### src/rtl/mem_arbiter.sv
// Two-port round-robin arbiter in front of the shared memory block.
// Port 0 is instruction fetch, port 1 is load/store; one transaction is outstanding at a time.
module mem_arbiter #(
  parameter int unsigned MEM_ADDR_SIZE  = 32,
  parameter int unsigned MEM_WORD_SIZE  = 8,
  parameter int unsigned TIMEOUT_CYCLES = 64
) (
  input  logic                     clk,
  input  logic                     reset,
  input  logic                     p0Req,
  input  logic                     p1Req,
  input  logic                     p0Wr,
  input  logic                     p1Wr,
  input  logic [MEM_ADDR_SIZE-1:0] p0Addr,
  input  logic [MEM_ADDR_SIZE-1:0] p1Addr,
  input  logic [MEM_WORD_SIZE-1:0] p0WrData,
  input  logic [MEM_WORD_SIZE-1:0] p1WrData,
  output logic                     p0Ack,
  output logic                     p1Ack,
  output logic [MEM_WORD_SIZE-1:0] p0RdData,
  output logic [MEM_WORD_SIZE-1:0] p1RdData,
  output logic [MEM_ADDR_SIZE-1:0] memAddr,
  output logic [MEM_WORD_SIZE-1:0] memDataIn,
  output logic                     memWr,
  output logic                     memReq,
  input  logic                     memBusyOut,
  input  logic [MEM_WORD_SIZE-1:0] memDataOut,
  output logic                     arbGrant,
  output logic                     arbBusy,
  output logic                     timeoutErr
);

  typedef enum logic [1:0] {IDLE, ISSUE, WAIT, DONE} state_t;

  localparam logic [15:0] TO_LAST = 16'(TIMEOUT_CYCLES - 1);

  state_t      state, state_n;
  logic        lastGrant;
  logic        grant, winner, capture, toErrSet, toHit;
  logic [15:0] toCnt;

  assign toHit = (toCnt == TO_LAST);

  always_comb begin
    state_n  = state;
    grant    = 1'b0;
    winner   = lastGrant;
    capture  = 1'b0;
    toErrSet = 1'b0;
    case (state)
      IDLE: begin
        if (p0Req && p1Req) begin
          grant  = 1'b1;
          winner = ~lastGrant;
        end else if (p0Req || p1Req) begin
          grant  = 1'b1;
          winner = p1Req;
        end
        if (grant) state_n = ISSUE;
      end
      ISSUE: begin
        if (toHit) begin
          state_n  = DONE;
          toErrSet = 1'b1;
        end else if (memBusyOut) begin
          state_n = WAIT;
        end
      end
      WAIT: begin
        // Completion wins over a coincident timeout so valid read data is not dropped.
        if (!memBusyOut) begin
          state_n = DONE;
          capture = ~memWr;
        end else if (toHit) begin
          state_n  = DONE;
          toErrSet = 1'b1;
        end
      end
      DONE:    state_n = IDLE;
      default: state_n = IDLE;
    endcase
  end

  always_ff @(posedge clk or posedge reset) begin
    if (reset) state <= IDLE;
    else       state <= state_n;
  end

  // Every output is a register loaded from the next-state decode.
  always_ff @(posedge clk or posedge reset) begin
    if (reset) begin
      lastGrant  <= 1'b1;
      arbGrant   <= 1'b0;
      arbBusy    <= 1'b0;
      memReq     <= 1'b0;
      memWr      <= 1'b0;
      memAddr    <= '0;
      memDataIn  <= '0;
      p0Ack      <= 1'b0;
      p1Ack      <= 1'b0;
      p0RdData   <= '0;
      p1RdData   <= '0;
      timeoutErr <= 1'b0;
      toCnt      <= '0;
    end else begin
      memReq  <= (state_n == ISSUE);
      arbBusy <= (state_n != IDLE);
      p0Ack   <= (state_n == DONE) && !arbGrant;
      p1Ack   <= (state_n == DONE) && arbGrant;
      if (grant) begin
        arbGrant  <= winner;
        lastGrant <= winner;
        memAddr   <= winner ? p1Addr   : p0Addr;
        memDataIn <= winner ? p1WrData : p0WrData;
        memWr     <= winner ? p1Wr     : p0Wr;
        toCnt     <= '0;
      end else if (state == ISSUE || state == WAIT) begin
        toCnt <= toCnt + 16'd1;
      end
      if (toErrSet) timeoutErr <= 1'b1;
      if (capture) begin
        if (arbGrant) p1RdData <= memDataOut;
        else          p0RdData <= memDataOut;
      end
    end
  end

endmodule

### config.mk
export PLATFORM = asap7
export DESIGN_NAME = mem_arbiter
export DESIGN_NICKNAME = d
export VERILOG_FILES = /design/src/rtl/mem_arbiter.sv
export SDC_FILE = /design/constraint.sdc
export NUM_CORES = 1
export LEC_CHECK = 0
export BUFFER_PORTS_ARGS = -buffer_cell BUFx2_ASAP7_75t_R
export CORE_MARGIN = 1.5
export CORE_UTILIZATION = 50
export CORNER = BC
export CTS_BUF_LIST = BUFx8_ASAP7_75t_R BUFx16f_ASAP7_75t_R
export CTS_CLUSTER_SIZE = 14
export DETAILED_ROUTE_END_ITERATION = 12
export PLACE_DENSITY = 0.79
export SYNTH_ARGS = -nofsm -noshare
export SYNTH_HDL_FRONTEND = slang
export SYNTH_SLANG_ARGS = --single-unit
export TNS_END_PERCENT = 10
### constraint.sdc
# times in ps, capacitances in fF
create_clock -name clk -period 240 [get_ports clk]
set_clock_uncertainty 5 [all_clocks]
set_input_delay 0 -clock clk [delete_from_list [all_inputs] [get_ports clk]]
set_output_delay 0 -clock clk [all_outputs]
set_load 2 [all_outputs]
==> reports/qor.csv, run 1 <==
metric,value,unit
status,"finished, final reports clean",
DRC,0,
placed cell area,87.4,µm²
Final period util,0.956,
DP Wirelength,1210,µm
Rows,43,
Slew Limit Fails,0,
Area Overhead vs Synth,47.9,%
routability cong.,0.555,
Final Power,3.40,mW
Syn Inst Count,518,
ys async rst share,1.00,
ANT cells,0,
Root Buffer,BUFx8,
CTS tree,built,
post-CTS sizing,0,
GRT overflow,0,
core footprint,138,µm²
setup violators final,0,
fin crit period,229,ps
cell area after synthesis,70.7,µm²
"Design Area, Final",105,µm²
commonest register cell after synthesis,DFFASRHQNx1,
Die Y,14.9,µm
Skew-Pair Late Insertion Delay,41,ps
Slew headroom,0.761,
Die Wd,14.9,µm
nets,1054,
Num CTS Buffers,9,
Max Fclk,4.36,GHz
synth unique cells,31,
Fin. Hold Viols,0,
maxcap violations,0,
placed cells,829,
vias in the first global route,5985,
largest net degree at the start of global routing,57,
drt total wl,1870,µm
Worst EP arrival,252,ps
sequential share of the synthesized area,0.440,
CTS Buffer Depth,2,
Layout Cells excl Fill,1049,
drt wl/cell,1.79,µm
antenna-violating nets left,0,
number of H-tree levels,3,
Starting Density,0.513,
Avg Inst Size Synth,0.137,µm²
element type at the critical path start,flip-flop,
aggregate global-route resource usage,0.0985,
"Core Util, Final",0.758,
CP endpoint kind,flip-flop,
pwr dens,32500,nW/µm²
clock slew at reported path FFs,13,ps
Hold WS,1.81,ps
RSZ-0062 raised after global routing,no,
dpl ws,24.3,ps
Starting DRT DRC Count,113,
DRT Pass-1 Iters,4,
worst slew pin tran,76.5,ps
first-pass GRT wire length,2850,µm
HP Class,in2async,
Synth Warn #,1,
die area,222,µm²
worst vdd ir,10.8,mV
vias per std cell,5.84,
I/O Pins,158,
Crit Path Category,reg2reg,
Fin Setup TNS,0,ps
CP Data Required Time,263,ps
fin worst setup slack,10.7,ps
via total after detailed routing,6126,
P_leak,53.7,nW
crit-path max FO,21,
clock tree sinks,82,
share of layout cells above drive strength 1,0.575,
PortBufs,157,
Synth Register Bits,82,
worst max-delay path, cell delays in order, from the launching register on:
cell and delay [ps]:
DFFASRHQNx1 61, AND4x1 20, AOI21x1 31, BUFx3 37
AND2x2 23, OA31x2 19, BUFx2 13
flip-flops by register name, summed over array words and instances (netlist names):
register,cells
memWr,1
toCnt,16
p1RdData,8
arbGrant,1
state,2
timeoutErr,1
memDataIn,8
memReq,1
lastGrant,1
p0RdData,8
arbBusy,1
memAddr,32
p1Ack,1
p0Ack,1
final timing paths:
path	depth (start not counted)	slack [ps]	end	startpoint
hold / removal	5	2	memAddr[25]$_DFFE_PP0P_	reset
min in group clk	5	3	memReq$_DFF_PP0_	memBusyOut
setup reg to reg	6	11	memDataIn[5]$_DFFE_PP0P_	state[1]$_DFF_PP0_
hold reg to reg	1	37	p0Ack$_DFF_PP0_	arbGrant$_DFFE_PP0P_
max in group asynchronous	5	189	lastGrant$_DFFE_PP1P_	reset
setup / recovery	6	11	memDataIn[5]$_DFFE_PP0P_	state[1]$_DFF_PP0_
kinds of logic after synthesis:
logic type | count (synthesis) | share of synthesized area
and+or+nand+nor | 189 | 0.239
buffers and inverters | 149 | 0.109
AOI/OAI and AO/OA | 94 | 0.205
DFF | 82 | 0.440
xor gates and xnor gates | 3 | 0.00701
other | 1 | 0.000619
cells in the mapped netlist (3+ instances only):
| master | instances | area share |
|---|---|---|
| BUFx2 | 14 | 0.014 |
| BUFx3 | 11 | 0.014 |
| AND3x1 | 8 | 0.0099 |
| OR5x1 | 4 | 0.0066 |
| DFFASRHQNx1 | 82 | 0.44 |
| OA21x2 | 18 | 0.026 |
| OR2x2 | 47 | 0.058 |
| OA211x2 | 8 | 0.013 |
| NOR2x1 | 52 | 0.064 |
| INVx1 | 121 | 0.075 |
| AND2x2 | 44 | 0.054 |
| AND4x1 | 4 | 0.0058 |
| NAND2x1 | 19 | 0.024 |
| OAI21x1 | 4 | 0.0066 |
| AO21x1 | 15 | 0.019 |
| OR3x1 | 6 | 0.0074 |
| OA31x2 | 41 | 0.13 |
| AO21x2 | 3 | 0.0043 |
cells in the final DEF, fill, tap and decap left out, types with 3 or more instances in the layout:
cell and instances:
BUFx2 361, OR5x1 4, OR3x1 6, INVx1 122
BUFx6f 5, AND4x1 4, OA31x2 41, DFFASRHQNx1 82
OA21x2 18, OR2x2 47, OA211x2 8, NAND2x1 19
OAI21x1 4, TIEHIx1 82, BUFx8 11, AND2x2 44
AND3x1 8, AO21x1 15, BUFx3 11, NOR2x1 52
AO21x2 3
area by class of cell:
type / count / area [µm²]
tie: 82 / 3.59
timing repair buffer: 377 / 28.0
multi-input combinational: 286 / 31.9
sequential: 82 / 31.1
clock inverter: 4 / 0.233
inverter: 121 / 5.31
tap: 86 / 2.51
fill: 618 / 33.4
clock buffer: 11 / 1.92
per-layer routing:
layer	GRT usage	part of all wire	wire [µm]
M2	0.193	0.32	592
M3	0.205	0.51	962
M4	0.0497	0.14	255
M5	0.0326	0.034	63
M6	0	0	0
M7	0	0	0
what timing repair did:
action / in CTS / in global routing
endpoints found under the setup margin: 0 / 7
hold endpoints to repair: 145 / 34
setup buffers: 0 / 1
hold buffers: 170 / 34
power by group:
group	total (mW)	leakage, nW	switching, mW	internal [mW]
clock network	0.391	1.80	0.178	0.213
logic	2.08	42.3	0.954	1.12
registers	0.931	9.63	0.110	0.821
total	3.40	53.7	1.24	2.16
Note: power is estimated with default switching activity, not from simulation.
==> run 2, diff against run 1 <==
==> constraint.sdc (replaced) <==
# times in ps, capacitances in fF
create_clock -name clk -period 258 [get_ports clk]
set_clock_uncertainty 5 [all_clocks]
set_input_delay 0 -clock clk [delete_from_list [all_inputs] [get_ports clk]]
set_output_delay 0 -clock clk [all_outputs]
set_load 2 [all_outputs]
==> reports/qor.csv, run 2 (synthesized netlist as in run 1, its figures left out) <==
metric,value,unit
status,"finished, final reports clean",
most frequent cells in the layout,"BUFx2, INVx1, DFFASRHQNx1, TIEHIx1, NOR2x1",
DRT Pass-1 Iters,4,
drt wl/cell,1.84,µm
HP Class,in2reg,
crit-path cells,AND4x1 > AOI21x1 > BUFx24 > AND2x2 > OA31x2 > BUFx2,
fin crit period,244,ps
Starting DRT DRC Count,80,
setup violators final,0,
worst reg-to-reg setup slack,14,ps
Hold Crit Depth,5,
pwr dens,30500,nW/µm²
CTS Buffer Depth,2,
Largest regs,"memAddr x32, toCnt x16",
Worst EP arrival,265,ps
Crit Reg-Reg Startpoint,state[0]$_DFF_PP0_,
vias in the first global route,5972,
CP Data Required Time,280,ps
Hold Path Sink,memReq$_DFF_PP0_,
crit-path max FO,43,
nets,1052,
aggregate global-route resource usage,0.0992,
P_leak,53.8,nW
largest net degree at the start of global routing,54,
ANT cells,0,
Fin. Hold Viols,0,
Fin Setup TNS,0,ps
worst stage delay on the critical path,64,ps
most flop-heavy register,memAddr,
"Design Area, Final",105,µm²
antenna-violating nets left,0,
hold path start,memBusyOut,
Slew headroom,0.672,
Worst R2R Path Depth,6,
number of H-tree levels,3,
CP endpoint kind,flip-flop,
postcts setup bufs,0,
Die Wd,14.9,µm
Area Overhead vs Synth,48.1,%
Final period util,0.944,
Slew Limit Fails,0,
PortBufs,157,
clock slew at reported path FFs,13,ps
I/O Pins,158,
RSZ-0062 raised after global routing,no,
die area,222,µm²
share of layout cells above drive strength 1,0.575,
DP Wirelength,1170,µm
Max Fclk,4.11,GHz
worst slew pin tran,105,ps
max reg flops,32,
via total after detailed routing,6204,
Worst Setup SP,state[0]$_DFF_PP0_,
"most common cell after layout, fill and taps aside",BUFx2,
Root Buffer,BUFx8,
Crit Path Category,reg2reg,
Starting Density,0.513,
worst vdd ir,9.94,mV
first-pass GRT wire length,2900,µm
Num CTS Buffers,9,
core footprint,138,µm²
GRT overflow,0,
element type at the critical path start,flip-flop,
vias per std cell,5.92,
CP max stage cell,DFFASRHQNx1,
Rows,43,
drt total wl,1930,µm
Die Y,14.9,µm
R2R Path End,memAddr[16]$_DFFE_PP0P_,
placed cell area,87.4,µm²
Skew-Pair Late Insertion Delay,42,ps
DRC,0,
CTS tree,built,
routability cong.,0.550,
maxcap violations,0,
clock tree sinks,82,
run 2: cell count changes in the layout (fill, tap and decap cells not counted), sizes merged:
| cell | delta |
|---|---|
| BUF | -1 |
run 2: how the worst max path moves through the flow:
stage / endpoint / depth (start not counted)
floorplan: lastGrant$_DFFE_PP1P_ / 1
global placement: memAddr[27]$_DFFE_PP0P_ / 5
detailed placement: memAddr[31]$_DFFE_PP0P_ / 5
CTS: memDataIn[7]$_DFFE_PP0P_ / 6
global route: memAddr[16]$_DFFE_PP0P_ / 6
finish: memAddr[16]$_DFFE_PP0P_ / 6
run 2: layer usage:
| metal | part of all wire | up-vias | track usage | routed length, µm |
|---|---|---|---|---|
| M2 | 0.32 | 3259 | 0.197 | 609 |
| M3 | 0.50 | 465 | 0.200 | 963 |
| M1 | - | 2391 | - | - |
| M4 | 0.14 | 87 | 0.0479 | 263 |
| M5 | 0.048 | 2 | 0.0417 | 93 |
| M6 | 0 | 0 | 0 | 0 |
| M7 | 0 | - | 0 | 0 |
run 2: cell type report:
type	instances	area, µm²
clock buffer	12	2.10
clock inverter	4	0.204
fill	593	33.2
inverter	121	5.31
multi-input combinational	286	31.9
sequential	82	31.1
tap	86	2.51
tie	82	3.59
timing repair buffer	375	28.0
run 2: power by group:
part	leakage, nW	switching, mW	internal, mW	total, mW
logic	42.2	0.887	1.06	1.95
clock network	1.92	0.165	0.213	0.378
registers	9.63	0.109	0.764	0.873
run 2: through the flow:
stage | std cells | hold slack (ps) | util | setup WS (ps) | power (mW)
after floorplan | 599 | -0.116 | - | 37.8 | 2.18
after global placement | 826 | 12.6 | 0.634 | 44.5 | 2.50
after detailed placement | 826 | 12.7 | 0.634 | 42.3 | 2.52
after CTS | 1011 | -7.33 | 0.740 | 26.5 | 3.16
after global routing | 1048 | 2.86 | 0.759 | 10.1 | 3.31
final | 1048 | 2.75 | 0.759 | 14.5 | 3.20
run 2: what timing repair did:
action                                 4_1_cts  5_1_grt
endpoints found under the hold margin       93       37
hold buffers                               169       37
resized for setup                            0        0
run 2: worst max-delay path, delay by kind of cell, from the launching register on:
family	cells	cell delay (ps)
and+or+nand+nor	2	47
AOI/OAI and AO/OA	2	51
buffers and inverters	2	45
DFF	1	64
==> run 3, diff against run 2 <==
--- a/config.mk
+++ b/config.mk
@@ -6,13 +6,15 @@
 export NUM_CORES = 1
 export LEC_CHECK = 0
 export BUFFER_PORTS_ARGS = -buffer_cell BUFx2_ASAP7_75t_R
+export CELL_PAD_IN_SITES_DETAIL_PLACEMENT = 1
+export CELL_PAD_IN_SITES_GLOBAL_PLACEMENT = 2
 export CORE_MARGIN = 1.5
-export CORE_UTILIZATION = 50
+export CORE_UTILIZATION = 34
 export CORNER = BC
 export CTS_BUF_LIST = BUFx8_ASAP7_75t_R BUFx16f_ASAP7_75t_R
 export CTS_CLUSTER_SIZE = 14
 export DETAILED_ROUTE_END_ITERATION = 12
-export PLACE_DENSITY = 0.79
+export PLACE_DENSITY = 0.83
 export SYNTH_ARGS = -nofsm -noshare
 export SYNTH_HDL_FRONTEND = slang
 export SYNTH_SLANG_ARGS = --single-unit
==> constraint.sdc (replaced) <==
# times in ps, capacitances in fF
create_clock -name clk -period 258 [get_ports clk]
set_clock_uncertainty 5 [all_clocks]
set_input_delay 38.7 -clock clk [delete_from_list [all_inputs] [get_ports clk]]
set_output_delay 38.7 -clock clk [all_outputs]
set_load 2 [all_outputs]
==> reports/qor.csv, run 3 (synthesized netlist as in run 1, its figures left out) <==
metric,value,unit
status,"finished, violations left",
failing checks,negative setup slack,
setup violators final,19,
nets,846,
NetSw,1.06,mW
Num CTS Buffers,9,
CTS tree,built,
Reg area,31.1,µm²
CTS Buffer Depth,2,
aggregate global-route resource usage,0.0672,
core footprint,202,µm²
first-pass GRT wire length,2600,µm
family with the most delay on the worst path,flip-flops,
clock power share,0.120,
Fin. Hold Viols,0,
Skew-Pair Late Insertion Delay,41,ps
DP Wirelength,1310,µm
Die Y,17.4,µm
"Design Area, Final",89.9,µm²
P_leak,44.1,nW
drt total wl,1640,µm
CP max stage cell,DFFASRHQNx1,
Crit Path Category,reg2reg,
fin crit period,262,ps
"Core Util, Final",0.446,
crit-path max FO,83,
pwr dens,31900,nW/µm²
Area Overhead vs Synth,27.1,%
Largest regs,"memAddr x32, toCnt x16",
Die Wd,17.4,µm
fin worst setup slack,-4.07,ps
DRC,0,
internal power,1.82,mW
most frequent cells in the layout,"BUFx2, INVx1, DFFASRHQNx1, TIEHIx1, NOR2x1",
routability cong.,0.538,
Fin Setup TNS,-39.2,ps
drt wl/cell,1.91,µm
via total after detailed routing,4946,
Slew headroom,0.390,
Fillers,1367,
HP Class,in2async,
clock tree sinks,82,
RSZ-0062 raised after global routing,no,
number of H-tree levels,3,
PortBufs,157,
Max Fclk,3.82,GHz
maxcap violations,0,
Starting DRT DRC Count,82,
Net Sw Frac,0.368,
crit-path cells,BUFx3 > NAND3x1 > AOI21x1 > BUFx24 > AND2x2 > OA31x2,
Hold WS,3.46,ps
Root Buffer,BUFx8,
share of layout cells above drive strength 1,0.458,
die area,303,µm²
worst vdd ir,10.4,mV
Reg power frac,0.301,
most flop-heavy register,memAddr,
element type at the critical path start,flip-flop,
vias in the first global route,5027,
# hold bufs at CTS,0,
"most common cell after layout, fill and taps aside",BUFx2,
Starting Density,0.351,
largest net degree at the start of global routing,84,
worst slew pin tran,195,ps
WP buf/inv,2,
Final period util,1.02,
worst stage delay on the critical path,54,ps
Slew Limit Fails,0,
clock slew at reported path FFs,12,ps
max reg flops,32,
vias per std cell,5.76,
Rows,52,
I/O Pins,158,
placed cell area,87.8,µm²
Logic pwr share,0.578,
post-CTS sizing,0,
GRT overflow,0,
antenna-violating nets left,0,
DRT Pass-1 Iters,3,
CP Data Required Time,280,ps
Multi-input gate area,31.9,µm²
ANT cells,0,
Worst EP arrival,284,ps
CP endpoint kind,flip-flop,
==> run 3: cell types whose count changed in the layout (fill, tap and decap cells not counted) <==
cell	delta
BUFx6f	-1
INVx3	+1
BUFx8	-2
BUFx2	-206
BUFx3	+1
==> run 3: timing repair <==
action,CTS,global route
endpoints found under the setup margin,0,21
setup buffers,0,1
endpoints found under the hold margin,0,0
==> run 3: path summary, 6_finish.rpt <==
check                                     start                 endpoint  slack (ps)  cells after the start
setup / recovery             state[1]$_DFF_PP0_  memAddr[28]$_DFFE_PP0P_          -4                      6
hold / removal                            reset  p0RdData[0]$_DFFE_PP0P_           3                      2
setup reg to reg             state[1]$_DFF_PP0_  memAddr[28]$_DFFE_PP0P_          -4                      6
hold reg to reg            arbGrant$_DFFE_PP0P_          p0Ack$_DFF_PP0_          39                      1
max in group asynchronous                 reset    lastGrant$_DFFE_PP1P_         174                      3
min in group clk                  memDataOut[7]  p1RdData[7]$_DFFE_PP0P_           8                      2
==> run 3: power groups by stage <==
stage,clock (mW),combinational [mW],sequential (mW)
finish,0.346,1.66,0.866
global route,0.367,1.74,0.878
CTS,0.354,1.65,0.870
detailed placement,0,1.65,0.880
global placement,0,1.63,0.876
floorplan,0,1.32,0.858
==> run 3: area by class of cell <==
| class | count | share of cell area |
|---|---|---|
| clock buffer | 10 | 0.0195 |
| inverter | 121 | 0.0590 |
| tie | 82 | 0.0399 |
| tap | 104 | 0.0337 |
| clock inverter | 5 | 0.00308 |
| multi-input combinational | 286 | 0.355 |
| sequential | 82 | 0.346 |
| timing repair buffer | 169 | 0.144 |
==> run 3: metrics by stage <==
stage / worst slack, ps / instances / total power [mW]
after floorplan: 61.7 / 599 / 2.18
after global placement: 42.9 / 843 / 2.51
after detailed placement: 40.8 / 843 / 2.53
after CTS: 38.7 / 858 / 2.88
after global routing: 0.385 / 859 / 2.99
final: -4.07 / 859 / 2.87
==> run 3: layer usage <==
metal	routed length (µm)	up-vias	global-route usage
M1	-	1978	-
M4	205	76	0.0420
M6	0	0	0
M5	69	0	0.0256
M3	706	272	0.121
M2	662	2620	0.144
M7	0	-	0
